### src/rtl/data_mem_access_ctrl_pkg.sv
// Shared types and constants for the data-memory access sequencer.
// Covers FSM state encoding, access sizes, RV64 funct3 codes and the alignment rule.
package data_mem_ctrl_pkg;

    typedef enum logic [2:0] {IDLE, READ, WRITE, DONE, ERR} dmem_state_t;

    localparam logic [1:0] SZ_B = 2'b00;
    localparam logic [1:0] SZ_H = 2'b01;
    localparam logic [1:0] SZ_W = 2'b10;
    localparam logic [1:0] SZ_D = 2'b11;

    localparam logic [2:0] F3_LB  = 3'b000;
    localparam logic [2:0] F3_LH  = 3'b001;
    localparam logic [2:0] F3_LW  = 3'b010;
    localparam logic [2:0] F3_LD  = 3'b011;
    localparam logic [2:0] F3_LBU = 3'b100;
    localparam logic [2:0] F3_LHU = 3'b101;
    localparam logic [2:0] F3_LWU = 3'b110;
    localparam logic [2:0] F3_SB  = 3'b000;
    localparam logic [2:0] F3_SH  = 3'b001;
    localparam logic [2:0] F3_SW  = 3'b010;
    localparam logic [2:0] F3_SD  = 3'b011;

    // An access is aligned when the byte offset is a multiple of its size.
    function automatic logic is_misaligned(input logic [2:0] off, input logic [1:0] size);
        logic bad;
        unique case (size)
            SZ_B:    bad = 1'b0;
            SZ_H:    bad = off[0];
            SZ_W:    bad = |off[1:0];
            default: bad = |off;
        endcase
        return bad;
    endfunction

endpackage

### src/rtl/data_mem_access_ctrl_lane_align.sv
// Byte-lane steering between a 64-bit memory word and a sized register value.
// Purely combinational: extracts and extends loads, merges store bytes into the read word.
module mem_lane_align
    import data_mem_ctrl_pkg::*;
(
    input  logic [2:0]  off_i,
    input  logic [1:0]  size_i,
    input  logic        unsigned_i,
    input  logic [63:0] rdata_i,
    input  logic [63:0] wdata_i,
    output logic [63:0] load_o,
    output logic [63:0] merge_o
);

    logic [5:0]  shamt;
    logic [63:0] field;
    logic [63:0] lane_mask;
    logic [63:0] shifted_mask;

    assign shamt = {off_i, 3'b000};

    always_comb begin
        field     = rdata_i >> shamt;
        lane_mask = '1;
        load_o    = field;
        unique case (size_i)
            SZ_B: begin
                lane_mask = 64'h0000_0000_0000_00FF;
                load_o    = {{56{~unsigned_i & field[7]}}, field[7:0]};
            end
            SZ_H: begin
                lane_mask = 64'h0000_0000_0000_FFFF;
                load_o    = {{48{~unsigned_i & field[15]}}, field[15:0]};
            end
            SZ_W: begin
                lane_mask = 64'h0000_0000_FFFF_FFFF;
                load_o    = {{32{~unsigned_i & field[31]}}, field[31:0]};
            end
            default: begin
                lane_mask = '1;
                load_o    = field;
            end
        endcase
        shifted_mask = lane_mask << shamt;
        merge_o      = (rdata_i & ~shifted_mask) | ((wdata_i << shamt) & shifted_mask);
    end

endmodule

### src/rtl/data_mem_access_ctrl.sv
// Load/store sequencer between the multicycle control FSM and a 64-bit data memory.
// Start is taken only in IDLE; Done pulses after RD_LATENCY+1 (load), +2 (sub-dword store), 2 (SD) or 1 (reject).
module data_mem_access_ctrl
    import data_mem_ctrl_pkg::*;
#(
    parameter int DATA_W     = 64,
    parameter int ADDR_W     = 64,
    parameter int RD_LATENCY = 1
) (
    input  logic              clk,
    input  logic              Reset,
    input  logic              Start,
    input  logic              IsStore,
    input  logic [2:0]        Funct3,
    input  logic [ADDR_W-1:0] Addr,
    input  logic [DATA_W-1:0] StoreData,
    input  logic [DATA_W-1:0] DMemRData,
    output logic [ADDR_W-1:0] DMemAddr,
    output logic              DMemWrite,
    output logic [DATA_W-1:0] DMemWData,
    output logic [DATA_W-1:0] LoadData,
    output logic              Busy,
    output logic              Done,
    output logic              Misaligned
);

    localparam logic [2:0] CNT_INIT = 3'(RD_LATENCY - 1);

    dmem_state_t       state_q;
    logic              store_q;
    logic [2:0]        f3_q;
    logic [2:0]        off_q;
    logic [2:0]        cnt_q;
    logic [ADDR_W-1:0] addr_q;
    logic [DATA_W-1:0] sdata_q;
    logic [DATA_W-1:0] wdata_q;
    logic [DATA_W-1:0] load_q;

    logic              bad_req;
    logic [DATA_W-1:0] ext_load;
    logic [DATA_W-1:0] merged;

    assign bad_req = is_misaligned(Addr[2:0], Funct3[1:0]) || (IsStore && Funct3[2]);

    mem_lane_align u_lane_align (
        .off_i      (off_q),
        .size_i     (f3_q[1:0]),
        .unsigned_i (f3_q[2]),
        .rdata_i    (DMemRData),
        .wdata_i    (sdata_q),
        .load_o     (ext_load),
        .merge_o    (merged)
    );

    always_ff @(posedge clk or posedge Reset) begin
        if (Reset) begin
            state_q <= IDLE;
            store_q <= 1'b0;
            f3_q    <= '0;
            off_q   <= '0;
            cnt_q   <= '0;
            addr_q  <= '0;
            sdata_q <= '0;
            wdata_q <= '0;
            load_q  <= '0;
        end else begin
            unique case (state_q)
                IDLE: begin
                    if (Start) begin
                        store_q <= IsStore;
                        f3_q    <= Funct3;
                        off_q   <= Addr[2:0];
                        sdata_q <= StoreData;
                        addr_q  <= {Addr[ADDR_W-1:3], 3'b000};
                        cnt_q   <= CNT_INIT;
                        if (bad_req) begin
                            state_q <= ERR;
                        end else if (IsStore && (Funct3[1:0] == SZ_D)) begin
                            // Full doubleword: nothing to preserve, skip the read.
                            wdata_q <= StoreData;
                            state_q <= WRITE;
                        end else begin
                            state_q <= READ;
                        end
                    end
                end
                READ: begin
                    if (cnt_q == 3'd0) begin
                        if (store_q) begin
                            wdata_q <= merged;
                            state_q <= WRITE;
                        end else begin
                            load_q  <= ext_load;
                            state_q <= DONE;
                        end
                    end else begin
                        cnt_q <= cnt_q - 3'd1;
                    end
                end
                WRITE:   state_q <= DONE;
                DONE:    state_q <= IDLE;
                ERR:     state_q <= IDLE;
                default: state_q <= IDLE;
            endcase
        end
    end

    // Strobes decode straight from the state register so reset kills them at once.
    assign DMemWrite  = (state_q == WRITE);
    assign Busy       = (state_q != IDLE);
    assign Done       = (state_q == DONE) || (state_q == ERR);
    assign Misaligned = (state_q == ERR);
    assign DMemAddr   = addr_q;
    assign DMemWData  = wdata_q;
    assign LoadData   = load_q;

endmodule

### config.mk
export PLATFORM = asap7
export DESIGN_NAME = data_mem_access_ctrl
export DESIGN_NICKNAME = d
export VERILOG_FILES = /design/src/rtl/data_mem_access_ctrl_pkg.sv /design/src/rtl/data_mem_access_ctrl_lane_align.sv /design/src/rtl/data_mem_access_ctrl.sv
export SDC_FILE = /design/constraint.sdc
export NUM_CORES = 1
export LEC_CHECK = 0
export ABC_CLOCK_PERIOD_IN_PS = 810
export BUFFER_PORTS_ARGS = -buffer_cell BUFx2_ASAP7_75t_R
export CAP_MARGIN = 0
export CORE_MARGIN = 0.75
export CORE_UTILIZATION = 52
export CORNER = TC
export CTS_CLUSTER_SIZE = 20
export DETAILED_ROUTE_END_ITERATION = 10
export PLACE_DENSITY = 0.8
export REMOVE_ABC_BUFFERS = 1
export SLEW_MARGIN = 20
export SYNTH_ARGS = -nofsm -noshare
export SYNTH_HDL_FRONTEND = slang
export SYNTH_HIERARCHICAL = 1
export SYNTH_MINIMUM_KEEP_SIZE = 0
export SYNTH_SLANG_ARGS = --single-unit
### constraint.sdc
# times in ps, capacitances in fF
create_clock -name clk -period 810 [get_ports clk]
set_clock_uncertainty 20 [all_clocks]
set_input_delay 162 -clock clk [delete_from_list [all_inputs] [get_ports clk]]
set_output_delay 162 -clock clk [all_outputs]
set_load 3 [all_outputs]
==> results of run 1 <==
==> cells in the final DEF (no fill, tap or decap), types with 22 or more instances in the layout <==
cell,count
AND2x2,111
AND3x1,22
AND4x1,66
AO21x1,305
AOI21x1,100
BUFx2,391
DFFASRHQNx1,266
INVx1,307
NAND2x1,285
NOR2x1,32
OA211x2,49
OA21x2,233
OAI21x1,46
OR3x1,29
TIEHIx1,266
==> sequential cells by signal, indices dropped and copies added, names as in the netlist <==
name and cells:
DMemAddr 61, DMemWData 64, LoadData 64, cnt_q 3, f3_q 3, off_q 3
sdata_q 64, state_q 3, store_q 1
==> cell families (layout without fill, tap and decap cells) <==
kind of cell	count (synthesis)	in the layout	share of synthesized area [%]
AO/OA/AOI/OAI	796	796	31.5
buffers and inverters	488	756	10.5
AND/OR/NAND/NOR	566	566	19.4
flip-flops	266	266	38.6
other	2	269	0.0335
==> metrics by stage <==
stage | total power (uW) | setup slack, ps | instances
4_1_cts | 3090 | 232 | 2815
3_5_place_dp | 2800 | 235 | 2792
3_3_place_gp | 2780 | 234 | 2792
6_report | 3110 | 219 | 2817
5_1_grt | 3200 | 206 | 2817
2_1_floorplan | 2460 | -528 | 2212
==> how the worst max path moves through the flow <==
stage / end / cells after the start
after CTS: LoadData[40] / 9
after floorplan: LoadData[32] / 8
after global routing: LoadData[47] / 9
final: LoadData[39] / 9
after global placement: DMemWData[29] / 5
after detailed placement: LoadData[43] / 9
==> metal layers <==
metal	wire length (um)	vias to the layer above	track usage (%)
M1	-	7788	-
M2	2300	11700	33.9
M3	3420	2052	29.4
M4	1250	318	6.82
M5	362	6	4.40
M6	2	0	0
M7	0	-	0
==> power groups by stage <==
stage               Clock (uW)  Combinational, uW  Sequential, uW
finish                     286               2020             799
detailed placement           0               1990             807
global route               298               2090             808
global placement             0               1970             805
floorplan                    0               1670             793
CTS                        287               2000             799
==> cell type report <==
cell class / instances / area (um^2) / share of cell area (%)
sequential: 266 / 101 / 33.4
tap: 164 / 4.78 / 1.58
clock buffer: 22 / 5.82 / 1.93
tie: 269 / 11.8 / 3.90
timing repair buffer: 418 / 31.6 / 10.5
inverter: 315 / 14.0 / 4.63
multi-input combinational: 1362 / 133 / 44.1
clock inverter: 1 / 0.0729 / 0.0241
==> reports/metrics.yaml, run 1 <==
die_h_um: 23.9
synth.yosys.warnings: 33
wl_um: 7340
crit_slowest_cell: "AND3x1"
final_util_pct: 60.8
antenna_left: 0
postLayoutCellArea_um2: 302
via_per_inst: 7.75
setup-tns-final_ps: 0
finalSetupViolations: 0
postSynthCellCount: 2118
hold_path_startpoint: "DMemWData[52]"
postCtsResizedCells: 0
reg2reg_depth: 9
pwr-share-clk_pct: 9.2
p_sw_share_pct: 44.2
irDropWorstVdd_mv: 4.02
cts-hold-fix-buffers: 0
seq_power_share_pct: 25.7
power_frac_comb_pct: 65.1
required_ps: 868
max_stage_delay_ps: 108
post-route-drc-count: 0
area_growth_pct: 15.5
netlist_area_um2: 261
synthTopCellsByArea: "DFFASRHQNx1, AO21x1, NAND2x1"
die_x_um: 23.9
rsz0062_at_grt: "false"
yosys_register_bits: 266
nNetsFinal: 2848
numPortBuffers: 391
worst_pin_slew_ps: 281
drt_pre_antenna_iters: 4
antennaDiodeCount: 0
start_util_pct: 52.7
drive_gt1_share_pct: 32.9
r2r-start: "off_q[0]"
crit_buf_inv: 3
yosysMostFrequentCell: "INVx1"
finalCritPeriodShare_pct: 72.9
hold_path_depth: 1
cts_tree: "done"
coreArea_um2: 496
yosysSeqAreaShare_pct: 38.6
p_switching_uw: 1380
cap_viol_max_count: 0
cts_buffers: 17
async_reset_ff_share_pct: 100
cts_sinks: 266
max_freq_ghz: 1.69
place_hpwl_um: 5210
clk_path_buf_depth: 3
ios: 395
hp-class: "reg -> reg"
clkSlewWorstSetupHoldPaths_ps: 19
yosys.area.top_type: "DFFASRHQNx1"
cpMostUsedCell: "OAI21x1"
setup.worst_path.start: "off_q[0]"
grt_overflow: 0
critical_path_class: "reg -> reg"
gp_congestion: 0.629
crit_chain: "INVx4 > INVx3 > AO21x1 > AO22x2 > OAI21x1 > AND3x1 > BUFx6f > OAI21x1 > OA21x2"
grt_max_degree: 111
p_int_uw: 1730
pwr_density_cell_nw_per_um2: 10300
via_count: 21800
yosysTopAreaCellShare_pct: 38.6
status: "completed"
min_to: "DMemWData[52]"
r2r_end: "LoadData[39]"
fillCellCount: 2657
rows: 82
ys_types: 37
synth.top_cells.by_count: "INVx1, AO21x1, NAND2x1, DFFASRHQNx1, OA21x2"
slew_viol_final: 0
slew_headroom_pct: 12.1
period_needed_ps: 591
crit_fanout: 65
ys.flop_type: "DFFASRHQNx1"
grt_pass1_vias: 19500
place_area_um2: 296
track_usage_pct: 15.1
postCtsSetupRepairBufs: 0
critical_path.top_delay_family: "compound AO/OA/AOI/OAI gates"
clkLatencyLatePin_ps: 90
syn_area_per_cell_um2: 0.123
h-tree-depth: 1
whs_ps: 37.2
critPathLaunchType: "register"
endpoint_kind: "register"
grt_pass1_wl_um: 10800
cts_root_buffer: "BUFx8"
avgRoutedWirePerCell_um: 2.61
critPathArrivalTime_ps: 649
die_area_um2: 572
dr.first_iter.drc_count: 568
ff2ff_setup_slack_ps: 219
hold_viol_final: 0
leakagePower_uw: 0.208
Power figures use the tool's default switching activity.
==> inputs of run 2 (changes only) <==
- ABC_CLOCK_PERIOD_IN_PS: 810 -> 600
- CORE_UTILIZATION: 52 -> 57
- PLACE_DENSITY: 0.8 -> 0.83
- clock period: 810 -> 600 ps (I/O delays scaled with it)
==> run 2 against run 1 <==
Non-clock buffer count is 7 higher. Clock-buffer cell count is 3 higher. Critical path depth is 1 higher. Core utilization is 5.7 points higher. Total power is 35% higher. Register-to-register slack worse by 170 ps. Flip-flop and latch count stayed put. Maximum frequency is 7.2% higher. Worst hold slack worse by 28 ps.
==> reports/metrics.yaml, run 2 (same netlist as run 1, synthesis figures left out) <==
ff2ff_setup_slack_ps: 49
grt_pass1_wl_um: 11000
postCtsSetupRepairBufs: 0
antennaDiodeCount: 0
wl_um: 7320
period_needed_ps: 551
cts_tree: "done"
fillCellCount: 2471
grt_pass1_vias: 20000
cts_sinks: 266
cts_root_buffer: "BUFx8"
final-seq-area_um2: 101
dr_wl_m3_um: 3440
die_h_um: 22.9
cap_viol_max_count: 0
hp-class: "in -> async"
antenna_left: 0
status: "completed"
max_freq_ghz: 1.82
reg2reg_depth: 10
avgRoutedWirePerCell_um: 2.60
hold_viol_final: 0
numPortBuffers: 391
pwr_density_cell_nw_per_um2: 13900
cts_buffers: 17
finalSetupViolations: 0
die_area_um2: 525
setup-tns-final_ps: 0
post-route-drc-count: 0
critPathArrivalTime_ps: 603
worst_pin_slew_ps: 227
h-tree-depth: 1
finalCritPeriodShare_pct: 91.8
whs_ps: 9.35
crit_fanout: 53
rows: 79
nNetsFinal: 2855
routedLengthm2_um: 2230
critical_path_class: "reg -> reg"
endpoint_kind: "register"
dp_cells: 2793
required_ps: 652
place_area_um2: 296
crit_slowest_cell: "DFFASRHQNx1"
postLayoutCellArea_um2: 303
r2r-start: "off_q[0]"
via_per_inst: 7.84
drive_gt1_share_pct: 33.1
gp_congestion: 0.596
fin_cells: 2820
grt_max_degree: 107
critPathLaunchType: "register"
place_hpwl_um: 5080
r2r_end: "DMemWData[49]"
clkLatencyLatePin_ps: 89
final_cell_mix: "BUFx2, INVx1, AO21x1, NAND2x1"
final_common_cell: "BUFx2"
rsz0062_at_grt: "false"
area_growth_pct: 16.1
track_usage_pct: 16.3
clkSlewWorstSetupHoldPaths_ps: 20
die_x_um: 22.9
setup.worst_path.start: "off_q[0]"
postCtsResizedCells: 0
cts-hold-fix-buffers: 0
crit_chain: "INVx4 > INVx3 > BUFx10 > AND2x2 > AO22x1 > AO222x2 > AO21x1 > NAND2x1 > AND4x1 > AOI21x1"
wl_m4_um: 1270
drt_pre_antenna_iters: 4
leakagePower_uw: 0.211
via_count: 22100
multi_input_area_um2: 133
slew_headroom_pct: 29.2
start_util_pct: 57.3
dr.first_iter.drc_count: 546
max_stage_delay_ps: 68
clk_path_buf_depth: 3
slew_viol_final: 0
irDropWorstVdd_mv: 7.42
coreArea_um2: 456
ios: 395
grt_overflow: 0
-- run 2: layout make-up --
type / instances / area share [%]
clock buffer: 25 / 2.02
inverter: 315 / 4.61
multi-input combinational: 1362 / 43.8
sequential: 266 / 33.2
tap: 158 / 1.52
tie: 269 / 3.88
timing repair buffer: 425 / 10.9
-- run 2: how the worst max path moves through the flow --
stage          cells past startpoint  slack (ps)       endpoint
2_1_floorplan                      8        -738   LoadData[32]
3_3_place_gp                       9         126   LoadData[32]
3_5_place_dp                       9         117   LoadData[40]
4_1_cts                            9         108   LoadData[44]
5_1_grt                           10          58  DMemWData[49]
6_report                          10          49  DMemWData[49]
-- run 2: worst max-delay path: cells and delay by family (launching register included) --
family | cells | cell delay, ps
buffers and inverters | 3 | 149
AO/OA/AOI/OAI | 4 | 117
AND/OR/NAND/NOR | 3 | 121
flip-flops | 1 | 68
-- run 2: routing by layer --
layer  vias to the layer above  GRT usage (%)  part of all wire (%)
M4                         348           6.54                    17
M7                           -              0                     0
M3                        2218           31.9                    47
M2                       11700           36.9                    31
M1                        7804              -                     -
M5                           4           4.82                   5.1
M6                           0              0                     0
-- run 2: per-stage QoR --
| step | setup WS (ps) | total power, uW | util, % |
|---|---|---|---|
| floorplan | -738 | 3330 | - |
| global placement | 126 | 3750 | 65.0 |
| detailed placement | 117 | 3780 | 65.0 |
| CTS | 108 | 4170 | 66.3 |
| global route | 57.8 | 4330 | 66.5 |
| finish | 49.1 | 4210 | 66.5 |
-- run 2: report_power, final --
part	internal, uW	switching (uW)
clock network	211	183
logic	1210	1530
registers	930	152
==> inputs of run 3 (changes only) <==
- ABC_CLOCK_PERIOD_IN_PS: 600 -> 640
- CORE_UTILIZATION: 57 -> 58
- PLACE_DENSITY: 0.83 -> 0.84
- clock period: 600 -> 640 ps (I/O delays scaled with it)
==> run 3 against run 2 <==
Clock power is 5.6% higher. Largest power group unchanged. Total power shrank 5.1%. Combinational power is 6% lower. Core utilization is 1.6 points higher. Non-clock buffer count shrank 1.
==> reports/metrics.yaml, run 3 (same netlist as run 1, synthesis figures left out) <==
post-route-drc-count: 0
die_x_um: 22.7
clkSlewWorstSetupHoldPaths_ps: 17
slew_headroom_pct: 24.9
cts_sinks: 266
rsz0062_at_grt: "false"
antennaDiodeCount: 0
area_growth_pct: 16.4
coreArea_um2: 447
nNetsFinal: 2868
critPathArrivalTime_ps: 590
max_freq_ghz: 1.95
irDropWorstVdd_mv: 6.59
final_cell_mix: "BUFx2, INVx1, AO21x1, NAND2x1"
drive_gt1_share_pct: 33.8
dr_wl_m3_um: 3460
clk_path_buf_depth: 3
gp_congestion: 0.597
place_area_um2: 296
wl_um: 7340
via_count: 22200
final_common_cell: "BUFx2"
numPortBuffers: 391
period_needed_ps: 514
status: "completed"
dr.first_iter.drc_count: 601
setup-tns-final_ps: 0
die_h_um: 22.7
rows: 78
crit_slowest_cell: "DFFASRHQNx1"
endpoint_kind: "register"
cts_buffers: 31
cts-hold-fix-buffers: 0
track_usage_pct: 16.7
crit_fanout: 31
seq_power_share_pct: 25.4
power_frac_comb_pct: 64.2
cts_root_buffer: "BUFx4"
leakagePower_uw: 0.210
busiest_layer: "M2"
crit_buf_inv: 3
start_util_pct: 58.5
use_m2_pct: 37.8
pwr_density_cell_nw_per_um2: 13100
hold_viol_final: 0
cap_viol_max_count: 0
crit_chain: "INVx3 > BUFx3 > AND2x2 > AO32x1 > AO211x2 > AND3x1 > BUFx6f > OAI21x1 > OA21x2"
critical_path.top_delay_family: "buffers and inverters"
pwr-share-clk_pct: 10.4
finalCritPeriodShare_pct: 80.2
hp-class: "in -> reg"
routedLengthm2_um: 2190
grt_overflow: 0
m4_usage_pct: 6.70
via_per_inst: 7.78
max_stage_delay_ps: 65
drt_pre_antenna_iters: 5
avgRoutedWirePerCell_um: 2.58
slew_viol_final: 0
required_ps: 717
postCtsSetupRepairBufs: 0
place_hpwl_um: 5100
p_sw_share_pct: 43.9
critical_path_class: "reg -> reg"
wl_m4_um: 1330
ios: 395
clkLatencyLatePin_ps: 107
grt_pass1_vias: 20100
critPathLaunchType: "register"
die_area_um2: 517
postLayoutCellArea_um2: 304
p_switching_uw: 1750
globalRoutem3Util_pct: 33.4
grt_max_degree: 85
worst_pin_slew_ps: 240
finalSetupViolations: 0
grt_pass1_wl_um: 10900
cts_tree: "done"
antenna_left: 0
h-tree-depth: 1
p_int_uw: 2240
postCtsResizedCells: 0
[run 3: changes by cell type in the layout (fill, tap and decap cells not counted), sizes merged]
cell,previous run,this run
BUF,450,477
INV,315,316
[run 3: final cells by class]
cell class	instances	area, um^2
clock buffer	53	8.12
clock inverter	1	0.0875
fill	2432	143
inverter	315	14.0
multi-input combinational	1362	133
sequential	266	101
tap	156	4.55
tie	269	11.8
timing repair buffer	424	32.0
[run 3: final timing paths]
check | start | end | slack (ps) | depth (start not counted)
max | off_q[1] | LoadData[56] | 126 | 9
min | Addr[26] | DMemAddr[26] | 23 | 2
max reg2reg | off_q[1] | LoadData[56] | 126 | 9
min reg2reg | DMemWData[15] | DMemWData[15] | 38 | 1
max in group asynchronous | Reset | DMemWData[27] | 426 | 3
min in group asynchronous | Reset | DMemAddr[37] | 27 | 2
[run 3: metrics by stage]
stage          total power, uW  hold WS [ps]  setup WS (ps)  std cells  util (%)
3_5_place_dp              3550          38.1            147       2792      66.3
4_1_cts                   3960          18.8            142       2846      68.1
6_report                  3990          23.4            126       2846      68.1
2_1_floorplan             3120          35.9           -698       2212         -
3_3_place_gp              3520          37.5            154       2792      66.3
5_1_grt                   4110          14.0            119       2846      68.1
[run 3: power groups by stage]
stage / clock [uW] / combinational [uW] / sequential, uW
final: 416 / 2560 / 1010
after global routing: 431 / 2650 / 1020
after CTS: 415 / 2530 / 1010
after detailed placement: 0 / 2530 / 1020
after global placement: 0 / 2500 / 1020
after floorplan: 0 / 2110 / 1000
[run 3: per-layer routing]
| metal | up-vias | share of wire, % |
|---|---|---|
| M7 | - | 0 |
| M6 | 0 | 0.041 |
| M5 | 2 | 4.8 |
| M4 | 373 | 18 |
| M3 | 2297 | 47 |
| M2 | 11600 | 30 |
| M1 | 7845 | - |
